--- src/rtl/corr_offset_scheduler_pkg.sv ---
// Shared constants for the correlator offset scheduler: default widths
// matching the correlator core and the FSM state encodings.
package corr_offset_scheduler_pkg;

   // Defaults aligned with the core's offset and bitsum widths
   localparam int OFFSET_W_DEF = 5;
   localparam int SUM_W_DEF    = 16;

   // Frame BRAM slot select width
   localparam int FSEL_W = 2;

   // Scheduler FSM encodings
   localparam int         ST_W         = 3;
   localparam logic [2:0] ST_IDLE      = 3'd0;
   localparam logic [2:0] ST_LAUNCH    = 3'd1;
   localparam logic [2:0] ST_WAIT_DONE = 3'd2;
   localparam logic [2:0] ST_RELEASE   = 3'd3;
   localparam logic [2:0] ST_ADVANCE   = 3'd4;
   localparam logic [2:0] ST_DONE      = 3'd5;

endpackage

--- src/rtl/corr_offset_scheduler_min_tracker.sv ---
// Running-minimum tracker: keeps the smallest correlation sum seen in a
// search and the offset that produced it. Strict compare, so ties keep the
// earliest raster position.
module corr_min_tracker
   import corr_offset_scheduler_pkg::*;
#(
   parameter int OFFSET_W = OFFSET_W_DEF,
   parameter int SUM_W    = SUM_W_DEF
) (
   input  logic                clk,
   input  logic                resetn,
   input  logic                clr_i,
   input  logic                upd_i,
   input  logic [SUM_W-1:0]    sample_i,
   input  logic [OFFSET_W-1:0] x_i,
   input  logic [OFFSET_W-1:0] y_i,
   output logic [SUM_W-1:0]    best_sum_o,
   output logic [OFFSET_W-1:0] best_x_o,
   output logic [OFFSET_W-1:0] best_y_o
);

   logic [SUM_W-1:0]    best_sum_q;
   logic [OFFSET_W-1:0] best_x_q;
   logic [OFFSET_W-1:0] best_y_q;

   // Clear to "nothing found yet" at search start, then take strictly smaller samples
   always_ff @(posedge clk or negedge resetn) begin
      if (!resetn) begin
         best_sum_q <= '1;
         best_x_q   <= '0;
         best_y_q   <= '0;
      end else if (clr_i) begin
         best_sum_q <= '1;
         best_x_q   <= '0;
         best_y_q   <= '0;
      end else if (upd_i && (sample_i < best_sum_q)) begin
         best_sum_q <= sample_i;
         best_x_q   <= x_i;
         best_y_q   <= y_i;
      end
   end

   assign best_sum_o = best_sum_q;
   assign best_x_o   = best_x_q;
   assign best_y_o   = best_y_q;

endmodule

--- src/rtl/corr_offset_scheduler.sv ---
// Offset search sequencer: walks one correlator core over every (x,y)
// offset in raster order, handshaking go/done per offset and keeping the
// minimum correlation sum. Software sees one job per frame pair.
module corr_offset_scheduler
   import corr_offset_scheduler_pkg::*;
#(
   parameter int OFFSET_W = OFFSET_W_DEF,
   parameter int X_RANGE  = 16,
   parameter int Y_RANGE  = 16,
   parameter int SUM_W    = SUM_W_DEF
) (
   input  logic                clk,
   input  logic                resetn,
   input  logic                start,
   input  logic                ack,
   input  logic [FSEL_W-1:0]   curr_frame_sel,
   input  logic [FSEL_W-1:0]   prev_frame_sel,
   output logic                core_go,
   input  logic                core_done,
   input  logic [SUM_W-1:0]    core_corr_sum,
   output logic [OFFSET_W-1:0] x_offset,
   output logic [OFFSET_W-1:0] y_offset,
   output logic [FSEL_W-1:0]   curr_frame_bram_offset,
   output logic [FSEL_W-1:0]   prev_frame_bram_offset,
   output logic [OFFSET_W-1:0] best_x,
   output logic [OFFSET_W-1:0] best_y,
   output logic [SUM_W-1:0]    best_sum,
   output logic                busy,
   output logic                done
);

   localparam logic [OFFSET_W-1:0] X_LAST = OFFSET_W'(X_RANGE - 1);
   localparam logic [OFFSET_W-1:0] Y_LAST = OFFSET_W'(Y_RANGE - 1);

   logic [ST_W-1:0]     state_q, state_d;
   logic                start_q;
   logic [OFFSET_W-1:0] x_q, x_d;
   logic [OFFSET_W-1:0] y_q, y_d;
   logic [FSEL_W-1:0]   curr_q, curr_d;
   logic [FSEL_W-1:0]   prev_q, prev_d;
   logic                start_rise;
   logic                trk_clr;
   logic                trk_upd;

   // Only a fresh rising edge launches; a start level held across a job is inert
   assign start_rise = start && !start_q;

   // Next-state and offset stepping; offsets move only in ADVANCE
   always_comb begin
      state_d = state_q;
      x_d     = x_q;
      y_d     = y_q;
      curr_d  = curr_q;
      prev_d  = prev_q;
      case (state_q)
         ST_IDLE: begin
            if (start_rise) begin
               curr_d  = curr_frame_sel;
               prev_d  = prev_frame_sel;
               x_d     = '0;
               y_d     = '0;
               state_d = ST_LAUNCH;
            end
         end
         ST_LAUNCH:    state_d = ST_WAIT_DONE;
         ST_WAIT_DONE: if (core_done) state_d = ST_RELEASE;
         ST_RELEASE:   if (!core_done) state_d = ST_ADVANCE;
         ST_ADVANCE: begin
            if (x_q == X_LAST && y_q == Y_LAST) begin
               state_d = ST_DONE;
            end else if (x_q == X_LAST) begin
               x_d     = '0;
               y_d     = y_q + 1'b1;
               state_d = ST_LAUNCH;
            end else begin
               x_d     = x_q + 1'b1;
               state_d = ST_LAUNCH;
            end
         end
         ST_DONE:      if (ack) state_d = ST_IDLE;
         default:      state_d = ST_IDLE;
      endcase
   end

   // State, offset counters, frame-slot latches and start edge history
   always_ff @(posedge clk or negedge resetn) begin
      if (!resetn) begin
         state_q <= ST_IDLE;
         start_q <= 1'b0;
         x_q     <= '0;
         y_q     <= '0;
         curr_q  <= '0;
         prev_q  <= '0;
      end else begin
         state_q <= state_d;
         start_q <= start;
         x_q     <= x_d;
         y_q     <= y_d;
         curr_q  <= curr_d;
         prev_q  <= prev_d;
      end
   end

   assign trk_clr = (state_q == ST_IDLE) && start_rise;
   assign trk_upd = (state_q == ST_WAIT_DONE) && core_done;

   corr_min_tracker #(
      .OFFSET_W (OFFSET_W),
      .SUM_W    (SUM_W)
   ) u_min (
      .clk        (clk),
      .resetn     (resetn),
      .clr_i      (trk_clr),
      .upd_i      (trk_upd),
      .sample_i   (core_corr_sum),
      .x_i        (x_q),
      .y_i        (y_q),
      .best_sum_o (best_sum),
      .best_x_o   (best_x),
      .best_y_o   (best_y)
   );

   // Moore outputs decoded from the registered state
   assign core_go                = (state_q == ST_LAUNCH) || (state_q == ST_WAIT_DONE);
   assign done                   = (state_q == ST_DONE);
   assign busy                   = (state_q != ST_IDLE) && (state_q != ST_DONE);
   assign x_offset               = x_q;
   assign y_offset               = y_q;
   assign curr_frame_bram_offset = curr_q;
   assign prev_frame_bram_offset = prev_q;

endmodule

--- config.mk ---
export PLATFORM = asap7
export DESIGN_NAME = corr_offset_scheduler
export DESIGN_NICKNAME = d
export VERILOG_FILES = /design/src/rtl/corr_offset_scheduler_pkg.sv /design/src/rtl/corr_offset_scheduler_min_tracker.sv /design/src/rtl/corr_offset_scheduler.sv
export SDC_FILE = /design/constraint.sdc
export NUM_CORES = 1
export LEC_CHECK = 0
export ABC_AREA = 0
export BUFFER_PORTS_ARGS = -buffer_cell BUFx2_ASAP7_75t_R
export CORE_ASPECT_RATIO = 1.75
export CORE_MARGIN = 0.75
export CORE_UTILIZATION = 38
export CORNER = WC
export DETAILED_ROUTE_END_ITERATION = 16
export PLACE_DENSITY = 0.68
export SYNTH_ARGS = -nofsm -noshare
export SYNTH_HDL_FRONTEND = slang
export SYNTH_HIERARCHICAL = 1
export SYNTH_MINIMUM_KEEP_SIZE = 0
export SYNTH_SLANG_ARGS = --single-unit
export TNS_END_PERCENT = 10
--- constraint.sdc ---
# times in ps, capacitances in fF
create_clock -name clk -period 440 [get_ports clk]
set_input_delay 88 -clock clk [delete_from_list [all_inputs] [get_ports clk]]
set_output_delay 88 -clock clk [all_outputs]
set_load 1 [all_outputs]
* Word level (Yosys, flattened, before mapping)
Cells that the tools add are included.
Word-level totals: word-level logic and storage cells 61, register bits after elaboration 44, input bits 25
Cells by class: magnitude comparators 1, add/sub/neg operators 2, reductions and logical operators 16, mux-type cells 19, equality and inequality tests 14
Operator list (number):
- 2-to-1 mux 5 bit | 9
- 2-to-1 mux 16 bit | 2
- case mux 5 bit (2 select lines) | 2
- case mux 3 bit (6 select lines) | 1
- less-than comparator 16 bit | 1
- 2-to-1 mux 3 bit | 5
- != test 2 bit, second input constant | 6
- adder 5 x 1 -> 5 bit, second input constant | 2
- == test 5 x 4 -> 1 bit, second input constant | 2
- AND reduction 4 bit | 2
- == test 3 x 2 -> 1 bit, second input constant | 2
- == test 3 bit, second input constant | 2
- logical AND 1 bit | 6
- nonzero test 2 bit | 2
- == test 3 x 1 -> 1 bit, second input constant | 1
- logical NOT 3 bit | 1
- != test 3 bit, second input constant | 1
- AND reduction 3 bit | 1
- nonzero test 3 bit | 1
- AND reduction 2 bit | 1
- logical NOT 1 bit | 1
- logical OR 1 bit | 1

* Logic depth before layout (Yosys ltp)
Gate-level depths: netlist of run 1.
word-level depth 5, mapped depth 8

* Hierarchy
Netlist of run 1, hierarchy kept.
By module, submodules not included:
- corr_min_tracker | cells each 142, instances 1, area each 22.060 µm²
- corr_offset_scheduler | cells each 132, instances 1, area each 17.642 µm²

* Worst setup path before layout of run 1
Ideal clock, no wire load.
path type reg-to-reg, start point register u_min.best_sum_q[14] (netlist: u_min/best_sum_o[14]), end point register u_min.best_x_q[0] (netlist: u_min/best_x_o[0]), buffers on the path 2, setup time 39.0 ps, stages on the path, launching flop included 9, required time 401.0 ps, slack -13.6 ps, arrival 414.6 ps, cells stage by stage DFFASRHQNx1 XOR2x2 AND5x2 AND5x2 OAI21x1 AO21x1 BUFx6f BUFx12f OAI22x1
On the way: word-level cells in the longest chain between the ends 3
Ends and longest elaborated chain:
- start, declared | line corr_offset_scheduler_min_tracker.sv:22 | logic [SUM_W-1:0] best_sum_q;
- start signal, assigned | line corr_offset_scheduler_min_tracker.sv:37 | best_sum_q <= sample_i;
- less-than comparator 16 bit | line corr_offset_scheduler_min_tracker.sv:36 | end else if (upd_i && (sample_i < best_sum_q)) begin
- logical AND 1 bit | line corr_offset_scheduler_min_tracker.sv:36
- nonzero test 2 bit (no line)
- end signal, assigned | line corr_offset_scheduler_min_tracker.sv:38 | best_x_q <= x_i;
- end, declared | line corr_offset_scheduler_min_tracker.sv:23 | logic [OFFSET_W-1:0] best_x_q;
Every way passes these cells. A chain may end at the register's enable or synchronous reset.

* Final worst setup path of run 1
start point register u_min.best_sum_q[14] (netlist: u_min/best_sum_o[14]), end point register u_min.best_sum_q[9] (netlist: u_min/best_sum_o[9])
On the way: word-level cells in the longest chain between the ends 3
Ends and longest elaborated chain (line):
- less-than comparator 16 bit | corr_offset_scheduler_min_tracker.sv:36
- logical AND 1 bit | corr_offset_scheduler_min_tracker.sv:36
- nonzero test 2 bit (no line)
Every way passes these cells.

==> flow_summary.toml, run 1 <==
[floorplanning]
die_area_um2 = 139
die_height_um = 15.0
ios = 68
core_area_um2 = 101
die_x_um = 9.23
rows = 49
floorplan.initialDensity = 0.391

[cts]
ctsHoldBuffers = 0
insertion_delay_ps = 83
cts_root_buf = "BUFx4"
cts_buffers = 5
clockBufferDepth = 2
cts_tree = "done"
cts_sinks = 44
htree_levels = 2
cts.clk_slew.worst_paths_ps = 38

[global_routing]
grt_pass1_vias = 3031
grt_start_max_net_pins = 28
grt_first_pass_wirelength_um = 1330
grt_usage = 0.0736
grt_remaining_overflow = 0

[route]
drt_iter0_drc = 44
drt_first_pass_iters = 3
num_vias = 2985
dr_wl_m4_um = 49
vias_per_cell = 5.78
wl_per_cell_um = 1.55
m2_length_um = 253
dr.max_layer_used = "M5"
wl_m3_um = 450
drc_errors = 0
ant_nets = 0
wl_um = 798

[placed_design]
hpwl_um = 656
dpl_cell_area_um2 = 51.0
portBuffers = 67
dp_slack_ps = -39.3
place_congestion = 0.555

[critical_path]
slowest_delay_ps = 103
path_delay_family = "simple AND/OR/NAND/NOR gates"
reg2reg_to = "u_min/best_sum_o[9]"
critPathLaunchType = "register"
crit_buf_inv = 3
crit_slowest_cell = "DFFASRHQNx1"
cpMostUsedCell = "BUFx6f"
r2r_start = "u_min/best_sum_o[14]"
r2r_setup_slack_ps = -9
reg2reg_depth = 9
worst-setup-path-type = "register to register"
worstPathArrival_ps = 505
worstPathMaxFanout = 6
cp.required_ps = 495
worstSetupEndpointType = "register"
cp_cell_sequence = "XOR2x2 > AND5x2 > BUFx3 > OAI21x1 > AND3x2 > BUFx6f > NAND3x2 > BUFx6f > OA22x2"

[layout]
area_growth_pct = 31.7
stdcell_area_um2 = 52.3
multi_input_area_um2 = 18.9
layout.nets = 442
drive_gt1_frac = 0.443
final_util = 0.516
antenna_cells = 0
ff_latch_area_um2 = 16.7
fill_cells = 599

[sta]
relSlewSlack = 0.293
drv_slew = 0
setup_violations = 26
final.period_utilization = 1.02
tns_ps = -198
rsz0062_at_grt = "yes"
post-route-min-period_ps = 449
setup_ws_ps = -9.30
finalHoldViolations = 0
tightest_slew_ps = 226
whs_ps = 10.3
max_freq_mhz = 2230
skew_ps = 5.54

[pwr]
p_per_area_mw_per_mm2 = 9010
p_int_mw = 0.291
clock_power_share = 0.119
power_frac_comb = 0.559
peakVddDrop_mv = 2.18
switching_share = 0.380
p_seq_frac = 0.322
leakage_nw = 554
p_sw_mw = 0.179

[logic_synthesis]
synthFlopType = "DFFASRHQNx1"
yosys-top-cells-area = "DFFASRHQNx1 (42%), INVx1 (6.3%), OA22x2 (5.9%)"
ys_seq_area_frac = 0.420
yosys_warnings = 33
ys_types = 38
synth.most_common_cell = "INVx1"
synth_area_um2 = 39.7
synthTopCellsByCount = "INVx1 (57), DFFASRHQNx1 (44), OA22x2 (16)"
synth_top_area_frac = 0.420
synthArstFlopShare = 1.00
ys_ff_latch = 44
netlist_instances = 274
postSynthAreaPerCell_um2 = 0.145
yosys.area.top_type = "DFFASRHQNx1"

[job]
cap_violations = 0

[hold_path]
holdPathEnd = "start_q"
min_from = "start"
hold_depth = 1
hp-class = "primary input to register"

[outcome]
status = "finished, violations left"
violations = "negative setup slack"
cell type report:
cell class,instances,share of cell area
clock buffer,6,0.0137
clock inverter,2,0.00307
inverter,58,0.0496
multi-input combinational,159,0.362
sequential,44,0.319
tap,98,0.0546
tie,44,0.0368
timing repair buffer,105,0.162
power groups by stage:
stage               combinational [mW]  sequential, mW  clock [mW]
finish                           0.263           0.152      0.0559
detailed placement               0.257           0.155           0
CTS                              0.263           0.152      0.0572
floorplan                        0.189           0.153           0
global placement                 0.255           0.154           0
global route                     0.277           0.154      0.0595
cell families (layout without fill, tap and decap cells):
family / count (synthesis) / count (layout) / synth area share
AO/OA/AOI/OAI: 75 / 75 / 0.238
XOR/XNOR: 10 / 10 / 0.0404
adder cells (fa/ha/maj): 1 / 1 / 0.00331
buffers and inverters: 69 / 171 / 0.102
flip-flops: 44 / 44 / 0.420
other: 2 / 44 / 0.00220
AND/OR/NAND/NOR: 73 / 73 / 0.194
per-layer routing:
layer / global-route usage / vias up
M6: 0 / 0
M4: 0.0151 / 48
M7: 0 / -
M3: 0.172 / 146
M1: - / 1179
M2: 0.133 / 1612
M5: 0.0342 / 0
through the flow:
step,std cells,power [mW]
after floorplan,316,0.342
after global placement,506,0.409
after detailed placement,506,0.412
after CTS,516,0.472
after global routing,516,0.491
final,516,0.471
registers in the layout, indices dropped and copies added, names as in the netlist:
register,count
curr_frame_bram_offset,2
state_q,3
y_offset,5
u_min/best_x_o,5
prev_frame_bram_offset,2
u_min/best_sum_o,16
start_q,1
u_min/best_y_o,5
x_offset,5
worst reg2reg max path: cells and delay by family, from the launching register on:
kind / cells / stage delay [ps]
compound gates: 2 / 46
flops: 1 / 103
buf+inv: 3 / 94
simple gates: 3 / 118
xor+xnor: 1 / 61
worst max path at each step:
stage                           to  slack, ps  cells past startpoint                 start
2_1_floorplan    u_min/best_x_o[0]        -14                      8  u_min/best_sum_o[14]
3_3_place_gp     u_min/best_y_o[0]        -33                      8     core_corr_sum[14]
3_5_place_dp     u_min/best_x_o[3]        -39                      8     core_corr_sum[14]
4_1_cts        u_min/best_sum_o[9]        -15                      9  u_min/best_sum_o[14]
5_1_grt        u_min/best_sum_o[9]        -24                      9  u_min/best_sum_o[14]
6_report       u_min/best_sum_o[9]         -9                      9  u_min/best_sum_o[14]
placed cells by master, fill, tap and decap left out, drive strengths merged, types with 10 or more instances in the layout:
master | synthesis | final
BUF | 11 | 111
INV | 58 | 60
DFFASRHQN | 44 | 44
TIEHI | 2 | 44
OA22 | 16 | 16
AND3 | 11 | 11
AO21 | 11 | 11
XOR2 | 10 | 10
OR3 | 10 | 10
OAI22 | 10 | 10
repair_timing:
item                                    4_1_cts  5_1_grt
hold endpoints to repair                      0        0
setup buffers                                 2        0
endpoints found under the setup margin       28       29
pin swaps                                    19        3
gates cloned                                  0        0
gates resized for setup                       8        4
(Power assumes the default switching activity.)
==> run 2, diff against run 1 <==
--- a/config.mk
+++ b/config.mk
@@ -7,12 +7,12 @@
 export LEC_CHECK = 0
 export ABC_AREA = 0
 export BUFFER_PORTS_ARGS = -buffer_cell BUFx2_ASAP7_75t_R
-export CORE_ASPECT_RATIO = 1.75
 export CORE_MARGIN = 0.75
 export CORE_UTILIZATION = 38
 export CORNER = WC
 export DETAILED_ROUTE_END_ITERATION = 16
 export PLACE_DENSITY = 0.68
+export SETUP_SLACK_MARGIN = 5.0
 export SYNTH_ARGS = -nofsm -noshare
 export SYNTH_HDL_FRONTEND = slang
 export SYNTH_HIERARCHICAL = 1
==> flow_summary.toml, run 2 (synthesis results as in run 1) <==
[outcome]
status = "finished, violations left"
violations = "negative setup slack"

[sta]
post-route-min-period_ps = 453
setup_violations = 27
final.period_utilization = 1.03
drv_slew = 0
relSlewSlack = 0.186
skew_ps = 10.2
finalHoldViolations = 0
tightest_slew_ps = 260
max_freq_mhz = 2210
setup_ws_ps = -13.1
rsz0062_at_grt = "yes"

[job]
cap_violations = 0

[cts]
insertion_delay_ps = 83
cts.clk_slew.worst_paths_ps = 62
cts_buffers = 5
cts_root_buf = "BUFx2"
clockBufferDepth = 2
cts_tree = "done"
cts_sinks = 44
htree_levels = 2

[global_routing]
grt_usage = 0.0719
grt_first_pass_wirelength_um = 1300
grt_start_max_net_pins = 33
grt_pass1_vias = 2990
grt_remaining_overflow = 0

[floorplanning]
ios = 68
rows = 37
die_area_um2 = 137
die_height_um = 11.7
die_x_um = 11.7
core_area_um2 = 102
floorplan.initialDensity = 0.389

[hold_path]
hp-class = "primary input to register"

[route]
m2_length_um = 295
wl_m3_um = 383
drt_first_pass_iters = 4
num_vias = 3039
drt_iter0_drc = 44
ant_nets = 0
wl_um = 779
drc_errors = 0
dr_wl_m4_um = 59
wl_per_cell_um = 1.57
vias_per_cell = 6.13

[layout]
fill_cells = 549
final_common_cell = "BUFx2"
largest_reg_flops = 16
stdcell_area_um2 = 51.3
drive_gt1_frac = 0.445
antenna_cells = 0
final_cell_mix = "BUFx2 (101), INVx1 (55), DFFASRHQNx1 (44), TIEHIx1 (44), OA22x2 (16)"
layout.nets = 447
area_growth_pct = 29.2

[critical_path]
worst-setup-path-type = "register to register"
crit_buf_inv = 1
cpMostUsedCell = "AND5x2"
crit_slowest_cell = "DFFASRHQNx1"
worstSetupEndpointType = "register"
slowest_delay_ps = 107
path_delay_family = "simple AND/OR/NAND/NOR gates"
worstPathArrival_ps = 506
cp_cell_sequence = "XOR2x2 > AND5x2 > AND5x2 > OAI21x1 > AO21x2 > BUFx6f > OAI22x1"
worstPathMaxFanout = 10
critPathLaunchType = "register"
cp.required_ps = 493

[placed_design]
dpl_cell_area_um2 = 49.9
dp_slack_ps = -46.1
place_congestion = 0.575
portBuffers = 67
hpwl_um = 619

[pwr]
peakVddDrop_mv = 3.16
p_per_area_mw_per_mm2 = 8890
leakage_nw = 537
[run 2: cell types whose count changed in the layout (fill, tap and decap cells not counted), moves of 4 or more]
cell    change
BUFx2      +17
BUFx3       -4
BUFx4       -5
BUFx6f      -4
[run 2: cell type report]
class                   instances  area [um^2]  area share
repair buffers                110         8.51       0.166
tie cells                      44         1.92      0.0375
clock inverters                 2        0.146     0.00284
flip-flops and latches         44         16.7       0.325
well taps                      74         2.16      0.0421
clock buffers                   5        0.365     0.00711
multi-input cells             159         18.9       0.369
inverters                      58         2.58      0.0503
[run 2: stage by stage]
| stage | hold slack, ps | total power [mW] | instances | utilization | TNS [ps] |
|---|---|---|---|---|---|
| finish | 31.0 | 0.456 | 496 | 0.503 | -210 |
| global route | 25.6 | 0.476 | 496 | 0.503 | -597 |
| CTS | 5.03 | 0.458 | 495 | 0.502 | -225 |
| global placement | 80.9 | 0.406 | 481 | 0.489 | -713 |
| detailed placement | 81.0 | 0.408 | 481 | 0.489 | -823 |
| floorplan | 45.2 | 0.342 | 316 | - | -263 |
[run 2: layer usage]
layer  up-vias  part of all wire  GRT usage
M2        1647              0.38      0.161
M7           -                 0          0
M3         152              0.49      0.144
M4          52             0.076     0.0191
M1        1188                 -          -
M6           0                 0          0
M5           0             0.051     0.0284
[run 2: where the power goes]
group,internal [mW],switching (mW)
combinational,0.139,0.127
clock,0.0108,0.0300
sequential,0.127,0.0214
[run 2: worst register-to-register path, stage by stage, from the launching register on]
cell and delay [ps]:
DFFASRHQNx1 107, XOR2x2 60, AND5x2 63, AND5x2 52, OAI21x1 27, AO21x2 53, BUFx6f 40, OAI22x1 23
[run 2: what timing repair did]
item,CTS,global route
hold endpoints to repair,0,1
endpoints found under the setup margin,29,29
pin swaps,15,5
setup buffers,7,0
gates resized for setup,8,1
hold buffers,0,1
[run 2: path summary, 6_finish.rpt]
check,start,end,slack (ps),cells after the start
max,u_min/best_sum_o[14],u_min/best_x_o[4],-13,7
min,start,start_q,31,2
max reg2reg,u_min/best_sum_o[14],u_min/best_x_o[4],-13,7
min reg2reg,y_offset[4],y_offset[4],78,1
max in group asynchronous,resetn,y_offset[2],234,2
min in group asynchronous,resetn,start_q,47,1
==> run 3, diff against run 2 <==
--- a/config.mk
+++ b/config.mk
@@ -7,11 +7,14 @@
 export LEC_CHECK = 0
 export ABC_AREA = 0
 export BUFFER_PORTS_ARGS = -buffer_cell BUFx2_ASAP7_75t_R
+export CELL_PAD_IN_SITES_DETAIL_PLACEMENT = 0
+export CELL_PAD_IN_SITES_GLOBAL_PLACEMENT = 1
 export CORE_MARGIN = 0.75
 export CORE_UTILIZATION = 38
 export CORNER = WC
 export DETAILED_ROUTE_END_ITERATION = 16
-export PLACE_DENSITY = 0.68
+export GPL_TIMING_DRIVEN = 0
+export PLACE_DENSITY = 0.78
 export SETUP_SLACK_MARGIN = 5.0
 export SYNTH_ARGS = -nofsm -noshare
 export SYNTH_HDL_FRONTEND = slang
==> constraint.sdc (replaced) <==
# times in ps, capacitances in fF
create_clock -name clk -period 510 [get_ports clk]
set_input_delay 102 -clock clk [delete_from_list [all_inputs] [get_ports clk]]
set_output_delay 102 -clock clk [all_outputs]
set_load 1 [all_outputs]
==> flow_summary.toml, run 3 (synthesis results as in run 1) <==
[outcome]
status = "finished clean"

[route]
num_vias = 2924
drt_iter0_drc = 43
vias_per_cell = 6.25
wl_um = 765
drc_errors = 0
drt_first_pass_iters = 2
ant_nets = 0
wl_per_cell_um = 1.63

[cts]
cts_sinks = 44
insertion_delay_ps = 85
cts_tree = "done"
clockBufferDepth = 2
cts_root_buf = "BUFx2"
ctsHoldBuffers = 0
htree_levels = 2
cts.clk_slew.worst_paths_ps = 56
cts_buffers = 5

[layout]
drive_gt1_frac = 0.398
stdcell_area_um2 = 50.0
layout.nets = 418
largest_reg_flops = 16
area_growth_pct = 25.9
final_cell_mix = "BUFx2 (75), INVx1 (57), DFFASRHQNx1 (44), TIEHIx1 (44), OA22x2 (16)"
antenna_cells = 0
final_common_cell = "BUFx2"

[critical_path]
worstPathArrival_ps = 535
worstSetupEndpointType = "register"
cpMostUsedCell = "AND5x2"
slowest_delay_ps = 112
path_delay_family = "simple AND/OR/NAND/NOR gates"
worstPathMaxFanout = 10
critPathLaunchType = "register"
cp.required_ps = 563
crit_buf_inv = 2
crit_slowest_cell = "DFFASRHQNx1"
cp_cell_sequence = "XOR2x2 > AND5x2 > AND5x2 > OAI21x1 > AO21x1 > BUFx6f > BUFx12f > OAI22x1"
worst-setup-path-type = "register to register"

[floorplanning]
core_area_um2 = 102
die_height_um = 11.7
floorplan.initialDensity = 0.389
ios = 68
die_x_um = 11.7
die_area_um2 = 137
rows = 37

[sta]
max_freq_mhz = 2080
setup_violations = 0
skew_ps = 9.73
tightest_slew_ps = 142
relSlewSlack = 0.555
final.period_utilization = 0.945
drv_slew = 0
post-route-min-period_ps = 482
finalHoldViolations = 0
rsz0062_at_grt = "no"

[pwr]
power_mw = 0.399
peakVddDrop_mv = 2.71
leakage_nw = 524
p_per_area_mw_per_mm2 = 7980

[global_routing]
grt_pass1_vias = 2821
grt_start_max_net_pins = 24
grt_usage = 0.0706
grt_remaining_overflow = 0
grt_first_pass_wirelength_um = 1280

[placed_design]
hpwl_um = 600
dpl_cell_area_um2 = 48.9
place_congestion = 0.555
portBuffers = 67

[hold_path]
hp-class = "primary input to register"

[job]
cap_violations = 0
==> run 3: worst paths after layout <==
kind | end | slack (ps) | start | depth (start not counted)
max in group asynchronous | u_min/best_sum_o[10] | 363 | resetn | 2
hold / removal | start_q | 23 | start | 1
hold reg to reg | y_offset[4] | 79 | y_offset[4] | 1
min in group asynchronous | u_min/best_y_o[4] | 23 | resetn | 1
setup reg to reg | u_min/best_x_o[0] | 28 | u_min/best_sum_o[14] | 8
setup / recovery | u_min/best_x_o[0] | 28 | u_min/best_sum_o[14] | 8
==> run 3: report_power, final <==
| part | internal [mW] | total [mW] | switching [mW] |
|---|---|---|---|
| Clock | 0.0259 | 0.0516 | 0.0257 |
| Combinational | 0.113 | 0.216 | 0.103 |
| Sequential | 0.110 | 0.131 | 0.0216 |
==> run 3: layout make-up <==
type	count	area, um^2
well taps	74	2.16
flip-flops and latches	44	16.7
tie cells	44	1.92
plain buffers	11	1.52
fillers	563	52.0
repair buffers	70	5.31
multi-input cells	159	18.9
inverters	58	2.55
clock buffers	8	0.948
==> run 3: per-layer routing <==
metal | share of wire | wire, um | vias up | GRT usage
M5 | 0.050 | 38 | 0 | 0.0275
M2 | 0.39 | 301 | 1599 | 0.157
M4 | 0.072 | 55 | 48 | 0.0197
M3 | 0.48 | 369 | 146 | 0.141
M6 | 0 | 0 | 0 | 0
M7 | 0 | 0 | - | 0
M1 | - | - | 1131 | -
==> run 3: metrics by stage <==
stage | std cells | setup WS (ps) | util | TNS (ps) | hold WS (ps)
4_1_cts | 468 | 13.1 | 0.490 | 0 | 17.4
2_1_floorplan | 316 | 56.4 | - | 0 | 59.2
5_1_grt | 468 | 9.88 | 0.490 | 0 | 12.9
3_3_place_gp | 457 | -1.72 | 0.476 | -10.3 | 81.2
6_report | 468 | 28.1 | 0.490 | 0 | 22.8
3_5_place_dp | 458 | -3.60 | 0.479 | -31.7 | 82.4
==> run 3: repair_timing <==
item / 4_1_cts / 5_1_grt
setup endpoints to repair: 1 / 10
resized for setup: 0 / 2
setup buffers: 2 / 0
cloned: 0 / 0
==> run 3: worst register-to-register path: cells and delay by family, from the launching register on <==
family,cells,stage delay (ps)
compound gates,3,94
simple gates,2,117
buf+inv,2,69
xor+xnor,1,62
flops,1,112
